==> src/rtl/mux_scan_nx_pkg.sv <==
// Shared constants and width helper for the scanned display multiplexer.
// The defaults are the ones the seven-segment display path uses.
package mux_scan_nx_pkg;

    localparam int DEF_WIDTH    = 8;
    localparam int DEF_CHANNELS = 4;
    localparam int DEF_SCAN_DIV = 16;

    // Index width that never collapses to zero bits, even for n == 1.
    function automatic int idx_width(input int n);
        return (n > 1) ? $clog2(n) : 1;
    endfunction

endpackage

==> src/rtl/mux_next_chan.sv <==
// Circular search for the next enabled channel after the current index.
// The current index itself is tried last, so a single enabled channel selects itself.
module mux_next_chan #(
    parameter int CHANNELS = 4,
    parameter int SEL_W    = 2
) (
    input  logic [CHANNELS-1:0] mask,
    input  logic [SEL_W-1:0]    cur,
    output logic [SEL_W-1:0]    nxt,
    output logic                wrap,
    output logic                none
);

    int   cand;
    logic found;

    always_comb begin
        nxt   = cur;
        found = 1'b0;
        cand  = 0;
        for (int off = 1; off <= CHANNELS; off++) begin
            cand = int'(cur) + off;
            // Two folds cover any cur below 2**SEL_W, which is under 2*CHANNELS.
            if (cand >= CHANNELS) cand = cand - CHANNELS;
            if (cand >= CHANNELS) cand = cand - CHANNELS;
            if (!found && mask[cand]) begin
                nxt   = SEL_W'(cand);
                found = 1'b1;
            end
        end
        none = (mask == '0);
        wrap = found && (nxt <= cur);
    end

endmodule

==> src/rtl/mux_scan_nx.sv <==
// Time-multiplexing word selector: rotates through the enabled channels with a
// fixed dwell and presents the chosen word on a registered, blankable output.
module mux_scan_nx
    import mux_scan_nx_pkg::*;
#(
    parameter int WIDTH    = DEF_WIDTH,
    parameter int CHANNELS = DEF_CHANNELS,
    parameter int SCAN_DIV = DEF_SCAN_DIV,
    parameter int SEL_W    = idx_width(CHANNELS)
) (
    input  logic                        clk,
    input  logic                        rst_n,
    input  logic [CHANNELS*WIDTH-1:0]   in_bus,
    input  logic [CHANNELS-1:0]         chan_mask,
    input  logic                        scan_en,
    input  logic                        force_en,
    input  logic [SEL_W-1:0]            force_sel,
    output logic [WIDTH-1:0]            o,
    output logic [CHANNELS-1:0]         sel_onehot,
    output logic [SEL_W-1:0]            sel_idx,
    output logic                        o_valid,
    output logic                        scan_wrap
);

    localparam int PW = idx_width(SCAN_DIV);
    localparam logic [PW-1:0]    PRE_LAST = PW'(SCAN_DIV - 1);
    localparam logic [SEL_W:0]   CH_LIM   = (SEL_W + 1)'(CHANNELS);

    logic [PW-1:0]      prescale_reg;
    logic [WIDTH-1:0]   words [CHANNELS];
    logic [SEL_W-1:0]   next_idx;
    logic               next_wrap;
    logic               none_enabled;
    logic               blank;
    logic               force_ok;

    genvar gi;
    generate
        for (gi = 0; gi < CHANNELS; gi++) begin : g_words
            assign words[gi] = in_bus[gi*WIDTH +: WIDTH];
        end
    endgenerate

    mux_next_chan #(
        .CHANNELS (CHANNELS),
        .SEL_W    (SEL_W)
    ) u_next (
        .mask (chan_mask),
        .cur  (sel_idx),
        .nxt  (next_idx),
        .wrap (next_wrap),
        .none (none_enabled)
    );

    assign force_ok = ({1'b0, force_sel} < CH_LIM);
    assign blank    = !force_en && (none_enabled || !chan_mask[sel_idx]);

    // Prescaler and select index.
    always_ff @(posedge clk or negedge rst_n) begin
        if (!rst_n) begin
            prescale_reg <= '0;
            sel_idx      <= '0;
            scan_wrap    <= 1'b0;
        end else if (force_en) begin
            prescale_reg <= '0;
            scan_wrap    <= 1'b0;
            if (force_ok) sel_idx <= force_sel;
        end else if (scan_en) begin
            if (prescale_reg == PRE_LAST) begin
                prescale_reg <= '0;
                if (!none_enabled) begin
                    sel_idx   <= next_idx;
                    scan_wrap <= next_wrap;
                end else begin
                    scan_wrap <= 1'b0;
                end
            end else begin
                prescale_reg <= prescale_reg + 1'b1;
                scan_wrap    <= 1'b0;
            end
        end else begin
            scan_wrap <= 1'b0;
        end
    end

    // Output register follows sel_idx and in_bus one clock later, paused or not.
    always_ff @(posedge clk or negedge rst_n) begin
        if (!rst_n) begin
            o          <= '0;
            sel_onehot <= '0;
            o_valid    <= 1'b0;
        end else if (blank) begin
            o          <= '0;
            sel_onehot <= '0;
            o_valid    <= 1'b0;
        end else begin
            o          <= words[sel_idx];
            sel_onehot <= CHANNELS'(1) << sel_idx;
            o_valid    <= 1'b1;
        end
    end

endmodule

==> config.mk <==
export PLATFORM = asap7
export DESIGN_NAME = mux_scan_nx
export DESIGN_NICKNAME = d
export VERILOG_FILES = /design/src/rtl/mux_scan_nx_pkg.sv /design/src/rtl/mux_next_chan.sv /design/src/rtl/mux_scan_nx.sv
export SDC_FILE = /design/constraint.sdc
export NUM_CORES = 1
export LEC_CHECK = 0
export BUFFER_PORTS_ARGS = -buffer_cell BUFx3_ASAP7_75t_R
export CAP_MARGIN = 20
export CORE_ASPECT_RATIO = 1.1
export CORE_MARGIN = 1
export CORE_UTILIZATION = 45
export CORNER = WC
export DETAILED_ROUTE_END_ITERATION = 8
export PLACE_DENSITY_LB_ADDON = 0.25
export SYNTH_ARGS = -nofsm -noshare
export SYNTH_HDL_FRONTEND = slang
export SYNTH_SLANG_ARGS = --single-unit
==> constraint.sdc <==
# times in ps, capacitances in fF
create_clock -name clk -period 475 [get_ports clk]
set_clock_uncertainty 20 [all_clocks]
set_input_delay 47.5 -clock clk [delete_from_list [all_inputs] [get_ports clk]]
set_output_delay 47.5 -clock clk [all_outputs]
set_load 2 [all_outputs]
## After elaboration in Yosys (flattened, before gate mapping)

Index checks and enable logic that the tools add are counted.

| operators by class | value |
|---|---|
| $lt $le $gt $ge | 15 |
| reduce and logical (&&, ||, !) cells | 15 |
| equal/unequal tests | 2 |
| add/sub/neg operators | 13 |
| bitwise gates (word level) | 1 |
| shift-type cells | 1 |
| multiplexer cells | 47 |

Operators by type and width:

| operator | count |
|---|---|
| $ge A32 B4 Y1 const B | 8 |
| $mux W32 | 8 |
| $sub A32 B4 Y32 const B | 8 |
| $lt A32 B4 Y1 const B | 4 |
| $mux W8 | 3 |
| $mux W1 | 18 |
| $bmux W8 S2 | 1 |
| $mux W2 | 8 |
| $mux W4 | 4 |
| $bmux W1 S2 | 5 |
| $add A2 B2 Y3 const B | 2 |
| $logic_and A1 B1 Y1 | 5 |
| $logic_not A1 Y1 | 5 |
| $add A2 B3 Y4 const B | 1 |
| $add A4 B1 Y4 const B | 1 |
| $eq A4 B4 Y1 const B | 1 |
| $logic_not A4 Y1 | 1 |
| $reduce_bool A2 Y1 | 2 |
| $shl A1 B2 Y4 const A | 1 |
| $add A2 B1 Y3 const B | 1 |
| $ge A3 B3 Y1 const B | 1 |
| $lt A2 B3 Y1 const B | 1 |
| $not A2 Y3 | 1 |
| $reduce_and A3 Y1 | 1 |
| other kinds (3) | 3 |

| word-level totals | value |
|---|---|
| input port bits | 42 |
| register bits | 20 |
| output and inout port bits | 16 |
| logic and storage cells | 100 |

## Logic depth before layout (Yosys ltp)

Gate-level depths: netlist of the first run.

| logic depth | value |
|---|---|
| depth in word-level cells | 24 |
| mapped depth | 7 |
| gate-level depth less buffers | 5 |

## By module

A second synthesis of the first run with hierarchy kept.

| second synthesis, totals | value |
|---|---|
| cells, all modules | 156 |
| area total of the unflattened synthesis | 19.304 µm² |

By module, submodules not included:

| module | cells each | instances | area each (µm²) | seq. area each (µm²) |
|---|---|---|---|---|
| mux_scan_nx | 136 | 1 | 17.525 | 7.582 |
| mux_next_chan | 20 | 1 | 1.779 | 0.000 |

## Least setup slack after synthesis of the first run

OpenSTA, ideal clock, no wires.

| path | value |
|---|---|
| path type | register to register |
| start point | register sel_idx[1] |
| end point | register o[0] |
| setup time | 32.5 ps |
| period minus slack after synthesis | 387.9 ps |
| required time | 422.5 ps |
| setup slack | 87.1 ps |
| buffers on the path | 2 |
| arrival time | 335.5 ps |
| cell stages (with the launch flop) | 7 |
| cell sequence | DFFASRHQNx1 -> INVx2 -> OA211x2 -> OAI21x1 -> BUFx6f -> OA211x2 -> BUFx6f |

| on the way | value |
|---|---|
| cells in the longest elaborated chain, start to end | 6 |
| elaborated cells between the ends (all ways) | 10 |
| those cells by class | 6 x mux; 1 x bitwise; 3 x reduce/logical |

RTL lines:

| what | RTL line | text |
|---|---|---|
| start, declared | mux_scan_nx.sv:20 | `output logic [SEL_W-1:0] sel_idx,` |
| start signal, assigned | mux_scan_nx.sv:67 | `if (force_ok) sel_idx <= force_sel;` |
| start signal, assigned | mux_scan_nx.sv:72 | `sel_idx <= next_idx;` |
| $bmux W1 S2 | mux_scan_nx.sv:56 | `assign blank = !force_en && (none_enabled \|\| !chan_mask[sel_idx]);` |
| $mux W1 (not written as such) | mux_scan_nx.sv:56 |  |
| $logic_not A1 Y1 | mux_scan_nx.sv:56 |  |
| $logic_or A1 B1 Y1 | mux_scan_nx.sv:56 |  |
| $logic_and A1 B1 Y1 | mux_scan_nx.sv:56 |  |
| $mux W8 (*) | mux_scan_nx.sv:92 | `end else if (blank) begin` |
| end signal, assigned | mux_scan_nx.sv:97 | `o <= words[sel_idx];` |
| end, declared | mux_scan_nx.sv:18 | `output logic [WIDTH-1:0] o,` |

Every way passes the cells marked *; elsewhere a longest branch is shown, timed or not. The select of a mux whose other input is x is not followed.
A chain may end at the register's enable or synchronous reset.

## Worst setup path after layout of the first run

| path | value |
|---|---|
| start point | register sel_idx[1] |
| end point | output port sel_idx[1] |

No word-level cell between the ends.

==> flow_summary.toml, run 1 <==
[synthesis]
ys_warn_count = 1
avgSynthCellArea_um2 = 0.1319
ys_types = 29
synth_top_area_share_pct = 37.09
synth.ff_latch_count = 20
synth-seq-area-share_pct = 37.09
synth_area_leaders = "DFFASRHQNx1 (37%), AO21x1 (8.1%), BUFx6f (5.7%)"
synth_cells = 155
synth_top_area_cell = "DFFASRHQNx1"
synth.cell_area_um2 = 20.44

[cts]
cts-root-buf = "BUFx2"
tritoncts.num_buffers = 3
post_cts_resize_count = 0
cts_tree = "built"
clkSlewWorstSetupHoldPaths_ps = 56
clock_sinks = 20
clk_latency_ps = 69
cts.htree.levels = 1
clock_tree.buffer_depth = 2

[floorplan]
rows = 25
dieArea_um2 = 76.42
die_width_um = 8.426
io-pin-count = 58
core-area_um2 = 43.01
floorplan.initialDensity_pct = 47.53
die_h_um = 9.069

[critical_path]
critPathLaunchType = "flop"
worstSetupPathType = "reg2out"
crit_arrival_ps = 348
worstPathMaxFanout = 11
end_kind = "output pin"
required_ps = 408

[worst_hold_path]
worst_hold_path_type = "in2reg"

[cells_and_area]
largest_reg_flops = 8
mostFrequentLayoutCell = "BUFx3"
antenna_cells = 0
final_cell_mix = "BUFx3 (57), INVx1 (22), DFFASRHQNx1 (20), TIEHIx1 (20), AO21x1 (19)"
seq_area_um2 = 7.582
finalInstanceArea_um2 = 26.73
areaGrowthSynthToFinish_pct = 30.74
multi_input_area_um2 = 9.448
finalNonFillerCells = 281
n_fill_cell = 249
layout.nets = 274
drive_above_1_share_pct = 53.25

[sta]
setup_violations = 0
tightest_slew_ps = 128.8
whs_ps = 4.783
relSlewSlack_pct = 59.76
tns_ps = 0
finalHoldViolations = 0
drv_slew = 0
period_share_pct = 87.46
fin_ws_ps = 59.59
max_clock_freq_mhz = 2407
grt_setup_unrepaired = "false"
final.min_clock_period_ps = 415.4

[run_status]
status = "complete, no violations"

[global_routing]
gr-total-overflow = 0
grt_use_total_pct = 6.332
grt_pass1_vias = 1513
grt_max_degree = 23
grt_pass1_wl_um = 630

[place]
place_ws_ps = 72.28
dp_hpwl_um = 311.3
port-buffer-count = 57
placedCellCount = 270
gp_congestion = 0.5099
place_area_um2 = 25.92

[drt]
drt_pass1_iterations = 3
routed-via-count = 1515
via_per_inst = 5.391
avgRoutedWirePerCell_um = 1.313
post-route-drc-count = 0
totalWireLength_um = 369
drtIter0Drc = 11
ant_nets = 0

[run]
drv_cap = 0

[power_and_ir_drop]
power_density_nw_per_um2 = 3580
p_leak_nw = 278.7
irDropWorstVdd_mv = 0.9816
power by group:
group	total (mW)	switching [mW]	leakage [nW]	internal (mW)
sequential	0.0363	0.00219	44.1	0.0340
clock	0.0178	0.0119	3.89	0.00585
combinational	0.0416	0.0171	231	0.0243
total	0.0957	0.0312	279	0.0642
what timing repair did:
| item | CTS | global route |
|---|---|---|
| hold buffers | 7 | 0 |
| endpoints found under the setup margin | 0 | 0 |
| endpoints found under the hold margin | 24 | 0 |
| setup buffers | 0 | 0 |
path summary, 6_finish.rpt:
path	endpoint	slack, ps	cells after the start	start
setup / recovery	sel_idx[1]	60	3	sel_idx[1]
hold / removal	sel_idx[0]	5	3	force_sel[0]
setup reg to reg	sel_idx[0]	66	6	sel_idx[0]
hold reg to reg	scan_wrap	85	2	prescale_reg[3]
max in group asynchronous	o[4]	386	3	rst_n
min in group asynchronous	prescale_reg[1]	7	3	rst_n
cell families after synthesis:
logic type | Yosys count | share of synthesized area (%)
AND/OR/NAND/NOR | 55 | 26.11
buffers and inverters | 41 | 16.48
AO/OA/AOI/OAI | 36 | 18.47
flip-flops | 20 | 37.09
XOR/XNOR | 2 | 1.641
other | 1 | 0.2140
critical path, stage by stage (launching register included):
cell and delay, ps:
DFFASRHQNx1 143, INVx2 38, BUFx2 55, BUFx3 40
stage by stage:
step	power [mW]	utilization, %
finish	0.09569	62.14
global route	0.09938	62.14
CTS	0.09608	62.14
detailed placement	0.07828	60.27
global placement	0.07806	60.27
floorplan	0.07101	-
synth_stat cells (all sizes together):
master / n
AND2: 18
AND3: 7
AND4: 2
AND5: 1
AO21: 20
AO221: 2
BUF: 16
DFFASRHQN: 20
INV: 25
NAND2: 8
NOR2: 1
OA211: 10
OA22: 1
OA33: 2
OAI21: 1
OR2: 13
OR3: 1
OR4: 4
TIEHI: 1
XNOR2: 2
layout make-up:
type | count | area share [%]
Timing Repair Buffer | 69 | 22.20
Tie cell | 20 | 3.273
Tap cell | 50 | 5.456
Clock inverter | 1 | 0.2728
Multi-Input combinational cell | 93 | 35.35
Clock buffer | 3 | 0.8183
Sequential cell | 20 | 28.37
Inverter | 25 | 4.255
layer usage:
metal | wire length [µm] | global-route usage [%]
M7 | 0 | 0
M6 | 0 | 0
M5 | 19 | 2.810
M4 | 47 | 3.067
M3 | 161 | 11.62
M2 | 140 | 13.71
Note: power is estimated with default switching activity, not from simulation.
==> run 2, diff against run 1 <==
- CORE_ASPECT_RATIO: 1.1 -> 1.25
==> run 2 against run 1 <==
Compared with the run above: setup slack improved by 5.1 ps; largest power group unchanged; critical path depth unchanged; maximum frequency is 1.2% higher.
==> flow_summary.toml, run 2 (synthesis gave the netlist of run 1 again) <==
[critical_path]
required_ps = 408
worstSetupPathType = "reg2out"
end_kind = "output pin"
crit_arrival_ps = 343
critPathLaunchType = "flop"
worstPathMaxFanout = 11

[cells_and_area]
areaGrowthSynthToFinish_pct = 31.67
antenna_cells = 0
drive_above_1_share_pct = 53.25
mostFrequentLayoutCell = "BUFx3"
final_cell_mix = "BUFx3 (57), INVx1 (22), DFFASRHQNx1 (20), TIEHIx1 (20), AO21x1 (19)"
largest_reg_flops = 8
layout.nets = 274
n_fill_cell = 260

[power_and_ir_drop]
p_leak_nw = 280.5
power.share.switching_pct = 32.30
irDropWorstVdd_mv = 0.9144
power.total_mw = 0.09563
power_density_nw_per_um2 = 3553
clkPwrFrac_pct = 18.3
combPwrFrac_pct = 43.8
switchingPower_mw = 0.03089
intPower_mw = 0.06446
p_seq_share_pct = 38.0

[worst_hold_path]
worst_hold_path_type = "in2reg"

[drt]
via_per_inst = 5.274
post-route-drc-count = 0
drtIter0Drc = 42
ant_nets = 0
totalWireLength_um = 366
routed-via-count = 1503
drt_pass1_iterations = 2
avgRoutedWirePerCell_um = 1.284

[floorplan]
rows = 27
die_width_um = 8.028
core-area_um2 = 43.70
floorplan.initialDensity_pct = 46.78
dieArea_um2 = 76.55
die_h_um = 9.535
io-pin-count = 58

[cts]
clk_latency_ps = 68
cts-root-buf = "BUFx2"
tritoncts.num_buffers = 3
cts.htree.levels = 1
clkSlewWorstSetupHoldPaths_ps = 52
clock_sinks = 20
clock_tree.buffer_depth = 2
cts_tree = "built"
cts_setup_buffers = 0

[sta]
tightest_slew_ps = 127.1
grt_setup_unrepaired = "false"
relSlewSlack_pct = 60.27
period_share_pct = 86.39
whs_ps = 6.790
setup_violations = 0
max_clock_freq_mhz = 2437
tns_ps = 0
drv_slew = 0
final.min_clock_period_ps = 410.4
finalHoldViolations = 0

[run]
drv_cap = 0

[run_status]
status = "complete, no violations"

[global_routing]
grt_use_total_pct = 6.308
gr-total-overflow = 0
grt_max_degree = 21
grt_pass1_vias = 1526
grt_pass1_wl_um = 633

[place]
port-buffer-count = 57
dp_hpwl_um = 312.7
gp_congestion = 0.5265
-- run 2: layout make-up --
| type | count | area, µm² | share of cell area (%) |
|---|---|---|---|
| Sequential cell | 20 | 7.582 | 28.17 |
| Clock inverter | 1 | 0.07290 | 0.2709 |
| Inverter | 25 | 1.137 | 4.225 |
| Tie cell | 20 | 0.8748 | 3.250 |
| Clock buffer | 3 | 0.2187 | 0.8126 |
| Timing Repair Buffer | 69 | 6.007 | 22.32 |
| Tap cell | 54 | 1.575 | 5.850 |
| Multi-Input combinational cell | 93 | 9.448 | 35.10 |
-- run 2: repair_timing --
item                                   4_1_cts  5_1_grt
resized for setup                            0        0
hold buffers                                 7        0
endpoints found under the hold margin       24        0
-- run 2: path summary, 6_finish.rpt --
path,start,cells after the start,slack (ps),to
setup / recovery,sel_idx[1],3,65,sel_idx[1]
hold / removal,force_sel[0],3,7,sel_idx[0]
setup reg to reg,sel_idx[0],6,67,sel_idx[0]
hold reg to reg,prescale_reg[3],2,85,scan_wrap
max in group asynchronous,rst_n,3,388,prescale_reg[0]
min in group asynchronous,rst_n,3,9,o[2]
-- run 2: through the flow --
step                std cells  util (%)  area, µm²  worst slack (ps)
floorplan                 174         -      21.27             87.09
global placement          274     59.76      26.11             75.16
detailed placement        274     59.76      26.11             71.38
CTS                       285     61.59      26.91             64.25
global route              285     61.59      26.91             52.10
finish                    285     61.59      26.91             64.64
-- run 2: power by group through the flow --
stage | Sequential, mW | Combinational (mW) | Clock (mW)
floorplan | 0.0368 | 0.0342 | 0
global placement | 0.0372 | 0.0411 | 0
detailed placement | 0.0373 | 0.0413 | 0
CTS | 0.0363 | 0.0422 | 0.0177
global route | 0.0366 | 0.0441 | 0.0187
finish | 0.0363 | 0.0418 | 0.0175
-- run 2: critical path, stage by stage (launching register included) --
cell         delay, ps
DFFASRHQNx1        140
INVx2               37
BUFx2               56
BUFx3               40
-- run 2: per-layer routing --
layer  global-route usage [%]  wire length (µm)
M7                          0                 0
M3                      12.66               168
M4                      2.605                32
M2                      12.42               138
M5                      3.278                27
M6                          0                 0
==> run 3, diff against run 2 <==
--- a/config.mk
+++ b/config.mk
@@ -13,5 +13,6 @@
 export CORNER = WC
 export DETAILED_ROUTE_END_ITERATION = 8
-export PLACE_DENSITY_LB_ADDON = 0.25
+export PLACE_DENSITY_LB_ADDON = 0.2
+export RECOVER_POWER = 25
 export SYNTH_ARGS = -nofsm -noshare
 export SYNTH_HDL_FRONTEND = slang
==> constraint.sdc (replaced) <==
# times in ps, capacitances in fF
create_clock -name clk -period 475 [get_ports clk]
set_clock_uncertainty 20 [all_clocks]
set_input_delay 142.5 -clock clk [delete_from_list [all_inputs] [get_ports clk]]
set_output_delay 142.5 -clock clk [all_outputs]
set_load 2 [all_outputs]
==> run 3 against run 2 <==
Compared with the run above: maximum frequency decreased by 9.6%; combinational power shrank 3%; via count down 1.4%; first-iteration DRC count rose by 7.1%; hold slack better by 56 ps; die area did not move; sequential share of layout area rose by 0.56 points; critical path type unchanged; largest cell class unchanged; highest routed layer unchanged.
==> flow_summary.toml, run 3 (synthesis gave the netlist of run 1 again) <==
[run_status]
status = "complete, no violations"

[critical_path]
worstPathMaxFanout = 8
worstSetupPathType = "reg2out"
critPathLaunchType = "flop"
required_ps = 313
end_kind = "output pin"
crit_arrival_ps = 291

[cells_and_area]
antenna_cells = 0
areaGrowthSynthToFinish_pct = 29.10
final_cell_mix = "BUFx3 (56), INVx1 (22), DFFASRHQNx1 (20), TIEHIx1 (20), AO21x1 (19)"
mostFrequentLayoutCell = "BUFx3"
largest_reg_flops = 8
drive_above_1_share_pct = 51.79
layout.nets = 267
postLayoutCoreUtil_pct = 60.39

[power_and_ir_drop]
power.total_mw = 0.09842
irDropWorstVdd_mv = 0.8041
power_density_nw_per_um2 = 3729
p_leak_nw = 272.6

[place]
place_ws_ps = 30.76
port-buffer-count = 57
dp_hpwl_um = 309.5
gp_congestion = 0.5082

[drt]
ant_nets = 0
routed-via-count = 1482
totalWireLength_um = 360
avgRoutedWirePerCell_um = 1.295
drt_pass1_iterations = 3
via_per_inst = 5.331
post-route-drc-count = 0
drtIter0Drc = 45

[global_routing]
grt_max_degree = 21
gr-total-overflow = 0
grt_use_total_pct = 6.187
grt_pass1_vias = 1516
grt_pass1_wl_um = 620

[sta]
setup_violations = 0
period_share_pct = 95.56
relSlewSlack_pct = 58.60
final.min_clock_period_ps = 453.9
drv_slew = 0
finalHoldViolations = 0
fin_ws_ps = 21.09
whs_ps = 62.48
tns_ps = 0
tightest_slew_ps = 132.5
grt_setup_unrepaired = "false"
max_clock_freq_mhz = 2203

[floorplan]
dieArea_um2 = 76.55
die_width_um = 8.028
rows = 27
core-area_um2 = 43.70
io-pin-count = 58
floorplan.initialDensity_pct = 46.78
die_h_um = 9.535

[worst_hold_path]
worst_hold_path_type = "in2async"

[cts]
hold_buffers = 0
cts_setup_buffers = 0
post_cts_resize_count = 0
cts-root-buf = "BUFx2"
clock_sinks = 20
cts_tree = "built"
tritoncts.num_buffers = 3
cts.htree.levels = 1
clk_latency_ps = 67
clkSlewWorstSetupHoldPaths_ps = 49
clock_tree.buffer_depth = 2

[run]
drv_cap = 0
==> run 3: metrics by stage <==
stage | cell area [µm²] | cells
after global placement | 26.01 | 274
after global routing | 26.39 | 278
after floorplan | 21.27 | 174
after CTS | 26.40 | 278
final | 26.39 | 278
after detailed placement | 26.01 | 274
==> run 3: layer usage <==
layer / GRT usage, % / up-vias / routed length [µm]
M1: - / 618 / -
M2: 11.68 / 753 / 134
M3: 11.72 / 86 / 153
M4: 3.402 / 25 / 44
M5: 3.853 / 0 / 27
M6: 0 / 0 / 0
M7: 0 / - / 0
==> run 3: critical path: stages (launching register included) <==
cell and delay (ps):
DFFASRHQNx1 141, INVx2 43, BUFx3 39
==> run 3: area by class of cell <==
type / count / area, µm²
multi-input cells: 93 / 9.448
flip-flops and latches: 20 / 7.582
inverters: 25 / 1.137
fillers: 257 / 17.31
well taps: 54 / 1.575
tie cells: 20 / 0.8748
repair buffers: 62 / 5.380
clock buffers: 4 / 0.3937
==> run 3: path summary, 6_finish.rpt <==
| kind | startpoint | to | slack (ps) | cells after the start |
|---|---|---|---|---|
| worst min register to register | prescale_reg[3] | scan_wrap | 88 | 2 |
| worst max register to register | sel_idx[0] | sel_idx[0] | 60 | 6 |
| max in group asynchronous | rst_n | o[1] | 334 | 1 |
| worst min-delay path | rst_n | scan_wrap | 62 | 1 |
| worst max-delay path | sel_idx[1] | sel_idx[1] | 21 | 2 |
| min in group clk | force_sel[1] | sel_idx[1] | 74 | 2 |
==> run 3: power by group <==
part,switching (mW),internal (mW)
clock,0.0110,0.0106
sequential,0.00206,0.0341
combinational,0.0168,0.0236
total,0.0299,0.0682
